==> config.mk <==
export PLATFORM = asap7
export DESIGN_NAME = game_cmd_sequencer_flat
export DESIGN_NICKNAME = d
export VERILOG_FILES = /design/src/rtl/game_cmd_sequencer_if.sv /design/src/rtl/game_cmd_sequencer.sv /design/src/flat_wrapper.sv
export SDC_FILE = /design/constraint.sdc
export NUM_CORES = 1
export LEC_CHECK = 0
export BUFFER_PORTS_ARGS = -buffer_cell BUFx2_ASAP7_75t_R
export CORE_UTILIZATION = 57
export CORNER = BC
export DETAILED_ROUTE_END_ITERATION = 16
export GPL_ROUTABILITY_DRIVEN = 0
export PLACE_DENSITY = 0.75
export RECOVER_POWER = 100
export SKIP_LAST_GASP = 1
export SLEW_MARGIN = 20
export SYNTH_ARGS = -nofsm -noshare
export SYNTH_HDL_FRONTEND = slang
export SYNTH_SLANG_ARGS = --single-unit
export TNS_END_PERCENT = 1
==> constraint.sdc <==
# times in ps, capacitances in fF
create_clock -name clk -period 354 [get_ports clk]
set_input_delay 88.5 -clock clk [delete_from_list [all_inputs] [get_ports clk]]
set_output_delay 88.5 -clock clk [all_outputs]
set_load 2 [all_outputs]
==> src/rtl/game_cmd_sequencer_if.sv <==
// Signal bundle between game_cmd_sequencer, the raw player/collision inputs
// and gameFSM. The sequencer connects through the slave modport.
interface game_cmd_sequencer_if;
   logic       btn_start;
   logic       btn_pause;
   logic       btn_reset;
   logic       collision;
   logic [2:0] state;
   logic       startGame;
   logic       pauseGame;
   logic       reset;
   logic       dead;
   logic       busy;
   logic       drop;
   logic       timeout_err;

   modport master (
      output btn_start, btn_pause, btn_reset, collision, state,
      input  startGame, pauseGame, reset, dead, busy, drop, timeout_err
   );

   modport slave (
      input  btn_start, btn_pause, btn_reset, collision, state,
      output startGame, pauseGame, reset, dead, busy, drop, timeout_err
   );
endinterface

==> src/rtl/game_cmd_sequencer.sv <==
// Debounces player buttons, arbitrates pending commands and issues legal ones to gameFSM.
// Optional macro PAUSE_TOGGLE_EN: a pause press while PAUSE resumes the game via startGame.
module game_cmd_sequencer #(
   parameter int DEBOUNCE_CYCLES = 16,
   parameter int ACK_TIMEOUT     = 32
) (
   input logic                 clk,
   input logic                 resetFSM,
   game_cmd_sequencer_if.slave bus
);

   typedef enum logic [2:0] {
      GS_START    = 3'b000,
      GS_PLAYING  = 3'b001,
      GS_PAUSE    = 3'b010,
      GS_RESET    = 3'b011,
      GS_GAMEOVER = 3'b100
   } game_state_e;

   // Values double as bit positions in the pending and pulse vectors.
   typedef enum logic [1:0] {
      CMD_START = 2'd0,
      CMD_PAUSE = 2'd1,
      CMD_RESET = 2'd2,
      CMD_DEAD  = 2'd3
   } cmd_e;

   typedef enum logic [1:0] {
      SQ_IDLE,
      SQ_ISSUE,
      SQ_WAIT
   } seq_e;

   localparam int DW = $clog2(DEBOUNCE_CYCLES + 1);
   localparam int TW = $clog2(ACK_TIMEOUT + 1);
   localparam logic [DW-1:0] DB_LAST = DW'(DEBOUNCE_CYCLES - 1);
   localparam logic [TW-1:0] TO_LAST = TW'(ACK_TIMEOUT - 1);

   logic [2:0]    raw;
   logic [2:0]    sync1;
   logic [2:0]    sync2;
   logic [2:0]    deb;
   logic [2:0]    deb_q;
   logic [DW-1:0] db_cnt [3];

   logic [3:0]    pend;
   logic [3:0]    pend_set;
   logic [3:0]    pend_clr;
   logic [3:0]    top_hot;
   logic [3:0]    issue_hot;
   cmd_e          top;
   logic          top_vld;
   logic          legal;

   seq_e          sq;
   logic [2:0]    s0;
   logic [TW-1:0] to_cnt;
   logic [3:0]    pulse;
   logic          busy_r;
   logic          drop_r;
   logic          terr_r;

   assign raw = {bus.btn_reset, bus.btn_pause, bus.btn_start};

   always_ff @(posedge clk or negedge resetFSM) begin
      if (!resetFSM) begin
         sync1 <= '0;
         sync2 <= '0;
         deb   <= '0;
         deb_q <= '0;
         for (int i = 0; i < 3; i++) db_cnt[i] <= '0;
      end else begin
         // NOTE: non-blocking assignments let sync2 take the old sync1, forming a real two-flop chain.
         sync1 <= raw;
         sync2 <= sync1;
         deb_q <= deb;
         for (int i = 0; i < 3; i++) begin
            if (sync2[i] == deb[i]) begin
               db_cnt[i] <= '0;
            end else if (db_cnt[i] == DB_LAST) begin
               deb[i]    <= sync2[i];
               db_cnt[i] <= '0;
            end else begin
               db_cnt[i] <= db_cnt[i] + 1'b1;
            end
         end
      end
   end

   // Rising debounced levels and collision feed the pending flags.
   assign pend_set = {bus.collision, deb & ~deb_q};

   always_comb begin
      // NOTE: every output of this block gets a default first so no latch is inferred.
      top       = CMD_START;
      top_vld   = |pend;
      legal     = 1'b0;
      top_hot   = '0;
      issue_hot = '0;
      if (pend[CMD_RESET])      top = CMD_RESET;
      else if (pend[CMD_DEAD])  top = CMD_DEAD;
      else if (pend[CMD_PAUSE]) top = CMD_PAUSE;
      case (top)
         CMD_RESET: legal = 1'b1;
         CMD_DEAD:  legal = (bus.state == GS_PLAYING);
`ifdef PAUSE_TOGGLE_EN
         CMD_PAUSE: legal = (bus.state == GS_PLAYING) || (bus.state == GS_PAUSE);
`else
         CMD_PAUSE: legal = (bus.state == GS_PLAYING);
`endif
         CMD_START: legal = (bus.state == GS_START) || (bus.state == GS_RESET) ||
                            (bus.state == GS_PAUSE);
      endcase
      top_hot[top]   = 1'b1;
      issue_hot[top] = 1'b1;
`ifdef PAUSE_TOGGLE_EN
      if (top == CMD_PAUSE && bus.state == GS_PAUSE) begin
         issue_hot            = '0;
         issue_hot[CMD_START] = 1'b1;
      end
`endif
      pend_clr = (sq == SQ_IDLE && top_vld) ? top_hot : 4'b0000;
   end

   always_ff @(posedge clk or negedge resetFSM) begin
      if (!resetFSM) begin
         sq     <= SQ_IDLE;
         pend   <= '0;
         s0     <= '0;
         to_cnt <= '0;
         pulse  <= '0;
         busy_r <= 1'b0;
         drop_r <= 1'b0;
         terr_r <= 1'b0;
      end else begin
         pulse  <= '0;
         drop_r <= 1'b0;
         // A new event on the same edge as the clear is kept, not lost.
         pend   <= (pend & ~pend_clr) | pend_set;
         case (sq)
            SQ_IDLE: begin
               if (top_vld) begin
                  s0 <= bus.state;
                  if (legal) begin
                     pulse  <= issue_hot;
                     busy_r <= 1'b1;
                     sq     <= SQ_ISSUE;
                  end else begin
                     drop_r <= 1'b1;
                  end
               end
            end
            SQ_ISSUE: begin
               to_cnt <= '0;
               sq     <= SQ_WAIT;
            end
            SQ_WAIT: begin
               if (bus.state != s0) begin
                  busy_r <= 1'b0;
                  sq     <= SQ_IDLE;
               end else if (to_cnt == TO_LAST) begin
                  terr_r <= 1'b1;
                  busy_r <= 1'b0;
                  sq     <= SQ_IDLE;
               end else begin
                  to_cnt <= to_cnt + 1'b1;
               end
            end
            default: begin
               busy_r <= 1'b0;
               sq     <= SQ_IDLE;
            end
         endcase
      end
   end

   assign bus.startGame   = pulse[CMD_START];
   assign bus.pauseGame   = pulse[CMD_PAUSE];
   assign bus.reset       = pulse[CMD_RESET];
   assign bus.dead        = pulse[CMD_DEAD];
   assign bus.busy        = busy_r;
   assign bus.drop        = drop_r;
   assign bus.timeout_err = terr_r;

endmodule

==> src/flat_wrapper.sv <==
// flat-port wrapper written by rule: the top's interface ports become plain ports
module game_cmd_sequencer_flat 
#(
   parameter int DEBOUNCE_CYCLES = 16,
   parameter int ACK_TIMEOUT     = 32
)
  (clk, resetFSM, bus_btn_start, bus_btn_pause, bus_btn_reset, bus_collision, bus_state, bus_startGame, bus_pauseGame, bus_reset, bus_dead, bus_busy, bus_drop, bus_timeout_err);
  game_cmd_sequencer_if bus_i ();
  input logic clk;
  input logic resetFSM;
  input wire logic [$bits(bus_i.btn_start)-1:0] bus_btn_start;
  input wire logic [$bits(bus_i.btn_pause)-1:0] bus_btn_pause;
  input wire logic [$bits(bus_i.btn_reset)-1:0] bus_btn_reset;
  input wire logic [$bits(bus_i.collision)-1:0] bus_collision;
  input wire logic [$bits(bus_i.state)-1:0] bus_state;
  output wire logic [$bits(bus_i.startGame)-1:0] bus_startGame;
  output wire logic [$bits(bus_i.pauseGame)-1:0] bus_pauseGame;
  output wire logic [$bits(bus_i.reset)-1:0] bus_reset;
  output wire logic [$bits(bus_i.dead)-1:0] bus_dead;
  output wire logic [$bits(bus_i.busy)-1:0] bus_busy;
  output wire logic [$bits(bus_i.drop)-1:0] bus_drop;
  output wire logic [$bits(bus_i.timeout_err)-1:0] bus_timeout_err;
  assign bus_i.btn_start = bus_btn_start;
  assign bus_i.btn_pause = bus_btn_pause;
  assign bus_i.btn_reset = bus_btn_reset;
  assign bus_i.collision = bus_collision;
  assign bus_i.state = bus_state;
  assign bus_startGame = bus_i.startGame;
  assign bus_pauseGame = bus_i.pauseGame;
  assign bus_reset = bus_i.reset;
  assign bus_dead = bus_i.dead;
  assign bus_busy = bus_i.busy;
  assign bus_drop = bus_i.drop;
  assign bus_timeout_err = bus_i.timeout_err;
  game_cmd_sequencer #(.DEBOUNCE_CYCLES(DEBOUNCE_CYCLES), .ACK_TIMEOUT(ACK_TIMEOUT)) u_core (.clk(clk), .resetFSM(resetFSM), .bus(bus_i));
endmodule
# Word level (Yosys, flattened, before mapping)
# Index checks and enable logic that the tools add are counted.
dict set report op_classes {
  shift 0
  bitwise_logic 10
  n_eq_ne 21
  reduce_logical 18
  n_lt_le_gt_ge 2
  n_div 0
  n_mul 0
  addsub 4
  n_mux 32
}
# cell count
set op_table {}
lappend op_table {{$mux 5} 6}
lappend op_table {{$mux 4} 4}
lappend op_table {{$add 5x1->5 const B} 3}
lappend op_table {{$eq 5x4->1 const B} 3}
lappend op_table {{$mux 2} 6}
lappend op_table {{$mux 6} 2}
lappend op_table {{$pmux 6 s2} 1}
lappend op_table {{$mux 1} 9}
lappend op_table {{$reduce_and 3->1} 3}
lappend op_table {{$reduce_and 2->1} 4}
lappend op_table {{$add 6x1->6 const B} 1}
lappend op_table {{$eq 2x2->1 const B} 3}
lappend op_table {{$eq 3x2->1 const B} 2}
lappend op_table {{$eq 6x5->1 const B} 1}
lappend op_table {{$pmux 1 s3} 2}
lappend op_table {{$pmux 2 s3} 1}
lappend op_table {{$not 1->1} 5}
lappend op_table {{$and 4x4->4} 1}
lappend op_table {{$eq 2x1->1 const B} 2}
lappend op_table {{$logic_not 2->1} 2}
lappend op_table {{$ne 2x1->1 const B} 2}
lappend op_table {{$ne 2x2->1 const B} 2}
lappend op_table {{$not 4->4} 1}
lappend op_table {{$or 4x4->4} 1}
lappend op_table {{other kinds (16)} 20}
dict set report totals {
  mem_bits_ro 0
  register_bits 49
  out_inout_bits 7
  latchBits 0
  in_bits 9
  ramBits 0
  n_memories 0
}

# Longest topological paths before layout
# Gate-level depths: netlist of run 1.
dict set report logic_depth {
  ltp_word 11
  ltp_mapped 6
  ltp_nobuf 4
}

# Worst setup path before layout of run 1
# No wires, ideal clock.
dict set report synth_timing {
  path_kind {input to register}
  start {in bus_state[1]}
  end {reg u_core.to_cnt[5]}
  stages 4
  arrival_time_ps 189.3
  setup_slack_ps 157.0
  n_path_buf 0
  path_cell_list {XOR2x1 AND5x2 AND4x2 AOI211x1}
}
dict set report synth_between {
  elab_chain_len 3
}
# item line
set synth_rtl {}
lappend synth_rtl {{start: declaration} flat_wrapper.sv:15} ;# input wire logic [$bits(bus_i.state)-1:0] bus_state;
lappend synth_rtl {{$ne 3x3->1} game_cmd_sequencer.sv:158} ;# if (bus.state != s0) begin
lappend synth_rtl {{$ne 2x2->1 (no source line)} --}
lappend synth_rtl {{$reduce_and 3->1 (no source line)} --}
lappend synth_rtl {{end signal: assignment} game_cmd_sequencer.sv:166} ;# to_cnt <= to_cnt + 1'b1;
lappend synth_rtl {{end: declaration} game_cmd_sequencer.sv:57} ;# logic [TW-1:0] to_cnt;
# No other way between the ends.
# A chain may end at the register's enable or synchronous reset.

# Worst setup path after layout of run 1
dict set report layout_timing {
  start {reg u_core.terr_r (netlist: u_core.bus.timeout_err)}
  end {out bus_timeout_err}
}
# item line
set layout_rtl {}
lappend layout_rtl {{start: declaration} game_cmd_sequencer.sv:61} ;# logic terr_r;
lappend layout_rtl {{start signal: assignment} game_cmd_sequencer.sv:134} ;# terr_r <= 1'b0;
lappend layout_rtl {{start signal: assignment} game_cmd_sequencer.sv:162} ;# terr_r <= 1'b1;
lappend layout_rtl {{end: declaration} flat_wrapper.sv:22} ;# output wire logic [$bits(bus_i.timeout_err)-1:0] bus_timeout_err;
# No word-level cell between the ends.

==> results of run 1 <==
-- through the flow --
step	hold WS [ps]	power (mW)
floorplan	30.83	0.2280
global route	30.09	0.3739
global placement	31.09	0.2416
detailed placement	31.45	0.2423
finish	28.51	0.3615
CTS	28.95	0.3642
-- worst max-delay path, delay by kind of cell, from the launching register on --
| family | cells | cell delay [ps] |
|---|---|---|
| buffers and inverters | 2 | 26 |
| flip-flops | 1 | 43 |
-- area by class of cell --
type	count	area share, %
sequential	49	50.16
multi-input combinational	104	30.51
tie	49	5.787
tap	54	4.252
inverter	33	3.898
timing repair buffer	15	2.953
clock buffer	8	2.441
-- where the power goes --
group / leakage [nW] / switching [mW] / internal (mW)
registers: 5.21 / 0.0156 / 0.154
clock network: 0.718 / 0.0633 / 0.0611
logic: 9.33 / 0.0360 / 0.0317
-- state kept, by name (all words and copies together) (netlist names) --
name	cells
u_core.bus.busy	1
u_core.bus.drop	1
u_core.bus.timeout_err	1
u_core.db_cnt	15
u_core.deb	3
u_core.deb_q	3
u_core.pend	4
u_core.pulse	4
u_core.s0	3
u_core.sq	2
u_core.sync1	3
u_core.sync2	3
u_core.to_cnt	6
-- Yosys cell counts (3+ instances only) --
| cell type | n |
|---|---|
| OAI21x1 | 3 |
| XOR2x2 | 6 |
| DFFASRHQNx1 | 49 |
| AND2x2 | 12 |
| AO21x1 | 6 |
| OR4x1 | 4 |
| XOR2x1 | 3 |
| AND3x1 | 13 |
| OR3x1 | 4 |
| INVx1 | 33 |
| AOI21x1 | 4 |
| NOR2x1 | 8 |
| OA21x2 | 4 |
| AND5x1 | 3 |
| NAND2x1 | 12 |
| OAI22x1 | 3 |
-- kinds of logic (layout without fill, tap and decap cells) --
| group | count (synthesis) | after routing | synth area share [%] |
|---|---|---|---|
| simple gates | 66 | 66 | 20.15 |
| flops | 49 | 49 | 58.60 |
| buf+inv | 35 | 56 | 5.014 |
| compound gates | 29 | 29 | 11.41 |
| xor+xnor | 9 | 9 | 4.692 |
| other cells | 1 | 49 | 0.1380 |
-- worst paths after layout --
path	from	end	cells past startpoint
worst max-delay path	u_core.bus.timeout_err$_DFFE_PN0P_	bus_timeout_err	2
worst min-delay path	u_core.sync1[0]$_DFF_PN0_	u_core.sync2[0]$_DFF_PN0_	1
worst max register to register	u_core.to_cnt[1]$_DFFE_PN0P_	u_core.to_cnt[0]$_DFFE_PN0P_	4
worst min register to register	u_core.sync1[0]$_DFF_PN0_	u_core.sync2[0]$_DFF_PN0_	1
max in group asynchronous	resetFSM	u_core.s0[2]$_DFFE_PN0P_	1
min in group asynchronous	resetFSM	u_core.db_cnt[11]$_DFF_PN0_	1
-- per-layer routing --
| layer | share of wire (%) | GRT usage, % |
|---|---|---|
| M5 | 3.4 | 2.562 |
| M3 | 53 | 13.84 |
| M6 | 0 | 0 |
| M7 | 0 | 0 |
| M2 | 36 | 13.50 |
| M4 | 8.0 | 2.544 |
==> metrics, run 1 <==
status finished, final reports clean; top-area cell type share of the netlist area 58.60%; setup TNS 0 ps; Final ANT Viol Nets 0; CTS Sinks 49; DP HPWL 323.8 um; Fill cells 278; WL/cell 1.401 um; Lkg Pwr 15.25 nW; Max H-tree Level 2; Synth Register Bits 49; Cell Chain, Critical Path INVx1 > BUFx2; Setup Viol. Count Final 0; Clock Tree Buf Depth 2; final design utilization 68.67%; fin crit share 56.25%; area delta synth->final 16.84%; Die Ht 9.457 um; GRT Total Usage 6.628%; M3 WL 230 um; hold_buf cts 0; Die ar. 89.43 um^2; number of buffers created by CTS 5; largest net degree at the start of global routing 50; Initial Util 58.77%; final WL 437 um; Final Instance Count excl. Fillers 312; max-cap violations 0; Worst Path Arrival 111 ps; hold violation count in the final report 0; Hold/Removal Path Class reg -> reg; top-level I/O count 16; design area 37.03 um^2; setup bufs post-CTS 0; pre-CTS setup slack 132.1 ps; Worst-Skew Late Latency 41 ps; ys async rst share 100.0%; vias in the first global route 1759; M2 WL 156 um; first-pass GRT wire length 762 um; setup ws final 154.9 ps; Layout Nets 266; power density cells 9762 mW/mm^2; relative slew slack 53.01%; top_reg_cell synth DFFASRHQNx1; Pins Over Slew Limit 0; Unique masters post-synth 33; Cell Area, Synth 31.70 um^2; grt ovf 0; Placed Area 36.32 um^2; clk slew on worst S/H paths 31 ps; footprint of the multi-input gates 11.30 um^2; DR WL M4 35 um; CP peak stage delay 43 ps; Root Driver BUFx2; Crit Path Max Fanout 2; unrepaired setup endpoints after global routing no; Setup Skew 3.470 ps; kind of end point of the critical path primary output; achievable clock frequency 5022 MHz; site row count 27; worst-margin pin slew 150.4 ps; most frequent cells in the layout DFFASRHQNx1 (49), TIEHIx1 (49), INVx1 (33); PostCTS Resize Cnt 0; CP max-delay cell DFFASRHQNx1; CTS tree built; Critical Setup Path Class reg -> out; syn avg cell area 0.1677 um^2; DP Cell Count 304; First DRT Iteration DRCs 48; Critical Path RT 266 ps; Peak VDD IR 2.301 mV; Inserted Diodes 0; CP Launch Type register; drt first pass iters 3; cell taking the most area after synthesis DFFASRHQNx1; core area 53.93 um^2; synth top area cells DFFASRHQNx1 (59%), INVx1 (4.6%), AND3x1 (3.6%); share of cells above drive strength 1 20.16%; width of the chip 9.457 um; register area 18.57 um^2; vias post-DR 1816; Worst R2R Setup Slack 170 ps; DRC viols 0; register area share after synthesis 58.60%; Vias per Instance 5.821; Mapped Cells 189; Synth Warn # 1; PortBufs 15; post-route minimum period 199.1 ps
Power figures use the tool's default switching activity.
==> inputs of run 2 (changes only) <==
==> constraint.sdc (replaced) <==
# times in ps, capacitances in fF
create_clock -name clk -period 200 [get_ports clk]
set_input_delay 50 -clock clk [delete_from_list [all_inputs] [get_ports clk]]
set_output_delay 50 -clock clk [all_outputs]
set_load 2 [all_outputs]
==> run 2 against run 1 <==
Compared with the run above: flip-flop and latch count is the same; final area grew 0.31%; total power grew 78%; register-to-register slack lost 150 ps; clock skew grew 1.0 ps; critical path type is now reg -> reg; largest cell class unchanged; highest routed layer unchanged.
==> metrics, run 2 (synthesis results as in run 1) <==
First DRT Iteration DRCs 43 (-10%); cell depth of the worst hold path 1 (unchanged); drt first pass iters 3 (unchanged); number of buffers created by CTS 5 (unchanged); final WL 420 um (-3.9%); DP Cell Count 305 (+0.33%); DP HPWL 321.7 um (-0.65%); Initial Util 58.77% (unchanged); share of cells above drive strength 1 20.46% (+0.31 points); largest net degree at the start of global routing 32 (-36%); Critical Setup Path Class reg -> reg; Root Driver BUFx2; fin crit share 90.92%; core area 53.93 um^2 (unchanged); setup TNS 0 ps (unchanged); Biggest register u_core.db_cnt; Die Ht 9.457 um (unchanged); vias post-DR 1800 (-0.88%); CP peak stage delay 61 ps (+18 ps); M2 WL 158 um (+1.3%); Hold/Removal Path Class in -> reg; relative slew slack 68.48% (+15 points); M3 WL 217 um (-5.7%); Max H-tree Level 2 (unchanged); post-route minimum period 181.8 ps; Layout Nets 267 (+0.38%); Hold EP u_core.sync1[2]$_DFF_PN0_; pre-CTS setup slack 16.63 ps (-115.4 ps); Final ANT Viol Nets 0 (unchanged); terminus of the critical flop-to-flop path u_core.to_cnt[0]$_DFFE_PN0P_; DR WL M4 29 um (-17%); Die ar. 89.43 um^2 (unchanged); Worst R2R Setup Slack 18 ps (-151 ps); Placed Area 36.46 um^2 (+0.40%); design area 37.15 um^2 (+0.31%); setup bufs post-CTS 0 (unchanged); first-pass GRT wire length 742 um (-2.6%); Inserted Diodes 0 (unchanged); CP Launch Type register; most frequent cells in the layout DFFASRHQNx1 (49), TIEHIx1 (49), INVx1 (33); Worst-Skew Late Latency 41 ps (about the same); site row count 27 (unchanged); power density cells 17360 mW/mm^2 (+78%); status finished, final reports clean; crit path buf inv count 0 (-2); Lkg Pwr 15.33 nW (+0.50%); Hold Startpoint bus_btn_reset; GRT Total Usage 6.478% (-0.15 points); WL/cell 1.342 um (-4.2%); Clock Tree Buf Depth 2 (unchanged); CTS tree built; Largest regs u_core.db_cnt (15), u_core.to_cnt (6); PortBufs 15 (unchanged); worst-margin pin slew 100.9 ps (-49.51 ps); setup ws final 18.16 ps (-136.7 ps); max reg flops 15 (unchanged); CP max-delay cell DFFASRHQNx1; Peak VDD IR 4.070 mV (+77%); Power, Total 645.1 uW (+78%); Crit path max-delay family simple AND/OR/NAND/NOR gates; vias in the first global route 1733 (-1.5%); Final Instance Count excl. Fillers 313 (+0.32%); Pins Over Slew Limit 0 (unchanged); Setup Skew 4.476 ps (+1.006 ps); Crit Path Max Fanout 7 (+5); unrepaired setup endpoints after global routing no; PostCTS Resize Cnt 0 (unchanged); DRC viols 0 (unchanged); width of the chip 9.457 um (unchanged); clk slew on worst S/H paths 30 ps (about the same); CTS Sinks 49 (unchanged); path depth of the worst reg2reg path 4 (unchanged); top-level I/O count 16 (unchanged); Fill cells 291 (+4.7%); kind of end point of the critical path register; Worst Path Arrival 213 ps (+103 ps); grt ovf 0 (unchanged); Cell Chain, Critical Path OR4x1 > OR3x1 > NAND2x1 > AO21x1; reg2reg start u_core.to_cnt[1]$_DFFE_PN0P_; hold_buf cts 0 (unchanged); achievable clock frequency 5499 MHz; hold violation count in the final report 0 (unchanged); Critical Path RT 231 ps (-34 ps); Setup Viol. Count Final 0 (unchanged); area delta synth->final 17.20%; Vias per Instance 5.751 (-1.2%); max-cap violations 0 (unchanged)
run 2: cell types whose count changed in the layout (fill, tap and decap cells not counted):
cell / previous run / this run
BUFx12: 2 / 1
BUFx8: 0 / 2
run 2: power breakdown:
part	internal [mW]	switching, mW	total (mW)
sequential	0.272	0.0279	0.300
combinational	0.0564	0.0630	0.119
clock	0.113	0.113	0.226
total	0.442	0.203	0.645
run 2: through the flow:
step / utilization (%) / hold slack (ps)
after floorplan: - / 30.83
after global placement: 67.61 / 31.25
after detailed placement: 67.61 / 31.73
after CTS: 69.37 / 4.012
after global routing: 68.88 / 0.4455
final: 68.88 / 4.748
run 2: final cells by class:
class	count	area, um^2	share of cell area, %
flip-flops and latches	49	18.57	50.00
inverters	33	1.443	3.885
clock buffers	8	0.9477	2.551
repair buffers	16	1.166	3.140
multi-input cells	104	11.30	30.42
well taps	54	1.575	4.239
tie cells	49	2.143	5.769
run 2: worst max-delay path by stage:
stage                                       from                      endpoint  slack [ps]  depth (start not counted)
finish              u_core.to_cnt[1]$_DFFE_PN0P_  u_core.to_cnt[0]$_DFFE_PN0P_          18                          4
floorplan           u_core.to_cnt[1]$_DFFE_PN0P_  u_core.to_cnt[1]$_DFFE_PN0P_          35                          4
global placement                    bus_state[0]  u_core.to_cnt[5]$_DFFE_PN0P_          18                          5
detailed placement                  bus_state[0]  u_core.to_cnt[5]$_DFFE_PN0P_          17                          5
global route        u_core.to_cnt[1]$_DFFE_PN0P_  u_core.to_cnt[0]$_DFFE_PN0P_          11                          4
CTS                 u_core.to_cnt[1]$_DFFE_PN0P_  u_core.to_cnt[0]$_DFFE_PN0P_          25                          4
run 2: routing by layer:
metal / track usage (%) / up-vias / part of all wire, %
M5: 2.465 / 0 / 3.3
M1: - / 710 / -
M7: 0 / - / 0
M3: 12.95 / 63 / 52
M2: 13.91 / 1012 / 38
M4: 2.544 / 15 / 6.9
M6: 0 / 0 / 0
==> inputs of run 3 (changes only) <==
==> constraint.sdc (replaced) <==
# times in ps, capacitances in fF
create_clock -name clk -period 200 [get_ports clk]
set_input_delay 10 -clock clk [delete_from_list [all_inputs] [get_ports clk]]
set_output_delay 10 -clock clk [all_outputs]
set_load 2 [all_outputs]
==> run 3 against run 2 <==
Compared with the run above: the flow now finishes with violations (hold timing); hold slack got worse by 6.2 ps; flip-flop and latch count unchanged; largest power group unchanged; combinational power rose by 8%; non-clock buffer count up 21; critical endpoint unchanged.
==> metrics, run 3 (synthesis results as in run 1) <==
Largest regs u_core.db_cnt (15), u_core.to_cnt (6); PortBufs 15 (unchanged); setup ws final 15.72 ps (-2.440 ps); Power, Total 604.1 uW (-6.3%); Clock Tree Buf Depth 2 (unchanged); Final ANT Viol Nets 0 (unchanged); Worst Path Arrival 216 ps (+3 ps); CP Launch Type register; max reg flops 15 (unchanged); Worst R2R Setup Slack 16 ps (-2 ps); Pins Over Slew Limit 0 (unchanged); share of cells above drive strength 1 26.16% (+5.7 points); achievable clock frequency 5427 MHz (-1.3%); final WL 433 um (+3.1%); first-pass GRT wire length 757 um (+2.0%); most frequent cells in the layout DFFASRHQNx1 (49), TIEHIx1 (49), BUFx2 (42); GRT Max-Usage Layer M2; Fill cells 274 (-5.8%); Placed Area 36.32 um^2 (-0.40%); Die Ht 9.457 um (unchanged); Root Driver BUFx2; top-level I/O count 16 (unchanged); Hold/Removal Path Class in -> async; PostCTS Resize Cnt 0 (unchanged); footprint of the multi-input gates 11.30 um^2 (unchanged); Biggest register u_core.db_cnt; core area 53.93 um^2 (unchanged); worst-margin pin slew 171.5 ps (+70.67 ps); fin crit share 92.14% (+1.2 points); DRC viols 0 (unchanged); site row count 27 (unchanged); Worst-Skew Late Latency 42 ps (about the same); M3 Use GR 13.30% (+0.36 points); largest net degree at the start of global routing 50 (+56%); Lkg Pwr 15.93 nW (+3.9%); setup TNS 0 ps (unchanged); reg2reg start u_core.to_cnt[1]$_DFFE_PN0P_; CTS tree built; Setup Skew 4.809 ps (+0.3326 ps); power density cells 15750 mW/mm^2 (-9.3%); kind of end point of the critical path register; design area 38.36 um^2 (+3.3%); CP startpoint u_core.to_cnt[1]$_DFFE_PN0P_; hold violation count in the final report 2 (+2); pre-CTS setup slack 28.57 ps (+11.94 ps); Initial Util 58.77% (unchanged); status complete, but fails checks; post-route minimum period 184.3 ps (+2.440 ps); First DRT Iteration DRCs 48 (+12%); Worst setup endpoint u_core.to_cnt[0]$_DFFE_PN0P_; relative slew slack 46.40% (-22 points); DP Cell Count 304 (-0.33%); Vias per Instance 5.835 (+1.5%); final design utilization 71.13% (+2.2 points); number of buffers created by CTS 5 (unchanged); area delta synth->final 21.02%; path depth of the worst reg2reg path 4 (unchanged); max-cap violations 0 (unchanged); Layout Nets 288 (+7.9%); CTS Sinks 49 (unchanged); Inserted Diodes 0 (unchanged); clk slew on worst S/H paths 32 ps (about the same); WL/cell 1.300 um (-3.1%); failing checks hold timing; grt ovf 0 (unchanged); Critical Path RT 232 ps (about the same); Die ar. 89.43 um^2 (unchanged); Setup Viol. Count Final 0 (unchanged); Peak VDD IR 3.698 mV (-9.1%); unrepaired setup endpoints after global routing no; drt first pass iters 2 (-1); worst hold slack -1.491 ps (-6.240 ps); M2 GRT Util 14.34% (+0.42 points); Max H-tree Level 2 (unchanged); vias post-DR 1943 (+7.9%); DP HPWL 306.6 um (-4.7%); terminus of the critical flop-to-flop path u_core.to_cnt[0]$_DFFE_PN0P_; Critical Setup Path Class reg -> reg; M4 Resource Use GR 2.266% (-0.28 points); GRT Total Usage 6.600% (+0.12 points); Final Instance Count excl. Fillers 333 (+6.4%); vias in the first global route 1740 (+0.40%); Crit Path Max Fanout 7 (unchanged); width of the chip 9.457 um (unchanged); register area 18.57 um^2 (unchanged)
[run 3: layer usage]
layer,wire length (um),up-vias,part of all wire [%]
M5,11,0,2.5
M2,165,1095,38
M6,0,0,0
M4,29,14,6.7
M1,-,751,-
M7,0,-,0
M3,227,83,52
[run 3: worst max-delay path, cell delays in order (launching register included)]
cell and delay [ps]:
DFFASRHQNx1 62, OR4x1 34, OR3x1 36, NAND2x1 26, AO21x1 16
[run 3: worst min path at each step]
stage	slack, ps	to	startpoint
global placement	11	u_core.sync1[0]$_DFF_PN0_	bus_btn_start
finish	-1	u_core.db_cnt[13]$_DFF_PN0_	resetFSM
global route	0.8	u_core.s0[0]$_DFFE_PN0P_	bus_state[0]
floorplan	-7	u_core.bus.busy$_DFFE_PN0P_	resetFSM
detailed placement	11	u_core.sync1[0]$_DFF_PN0_	bus_btn_start
CTS	0.04	u_core.pulse[3]$_DFF_PN0_	bus_state[1]
[run 3: layout make-up]
class                           count  area share, %
Inverter                           33          3.763
Clock buffer                        6          1.406
Multi-Input combinational cell    104          29.46
Tap cell                           54          4.105
Tie cell                           49          5.587
Sequential cell                    49          48.42
Clock inverter                      1         0.2281
Timing Repair Buffer               37          7.032
[run 3: report_power, final]
part / switching [mW] / internal, mW
Combinational: 0.0657 / 0.0634
Clock: 0.115 / 0.0602
Sequential: 0.0273 / 0.272
[run 3: timing repair]
action	4_1_cts	5_1_grt
setup buffers	0	0
hold endpoints to repair	41	1
hold buffers	21	1
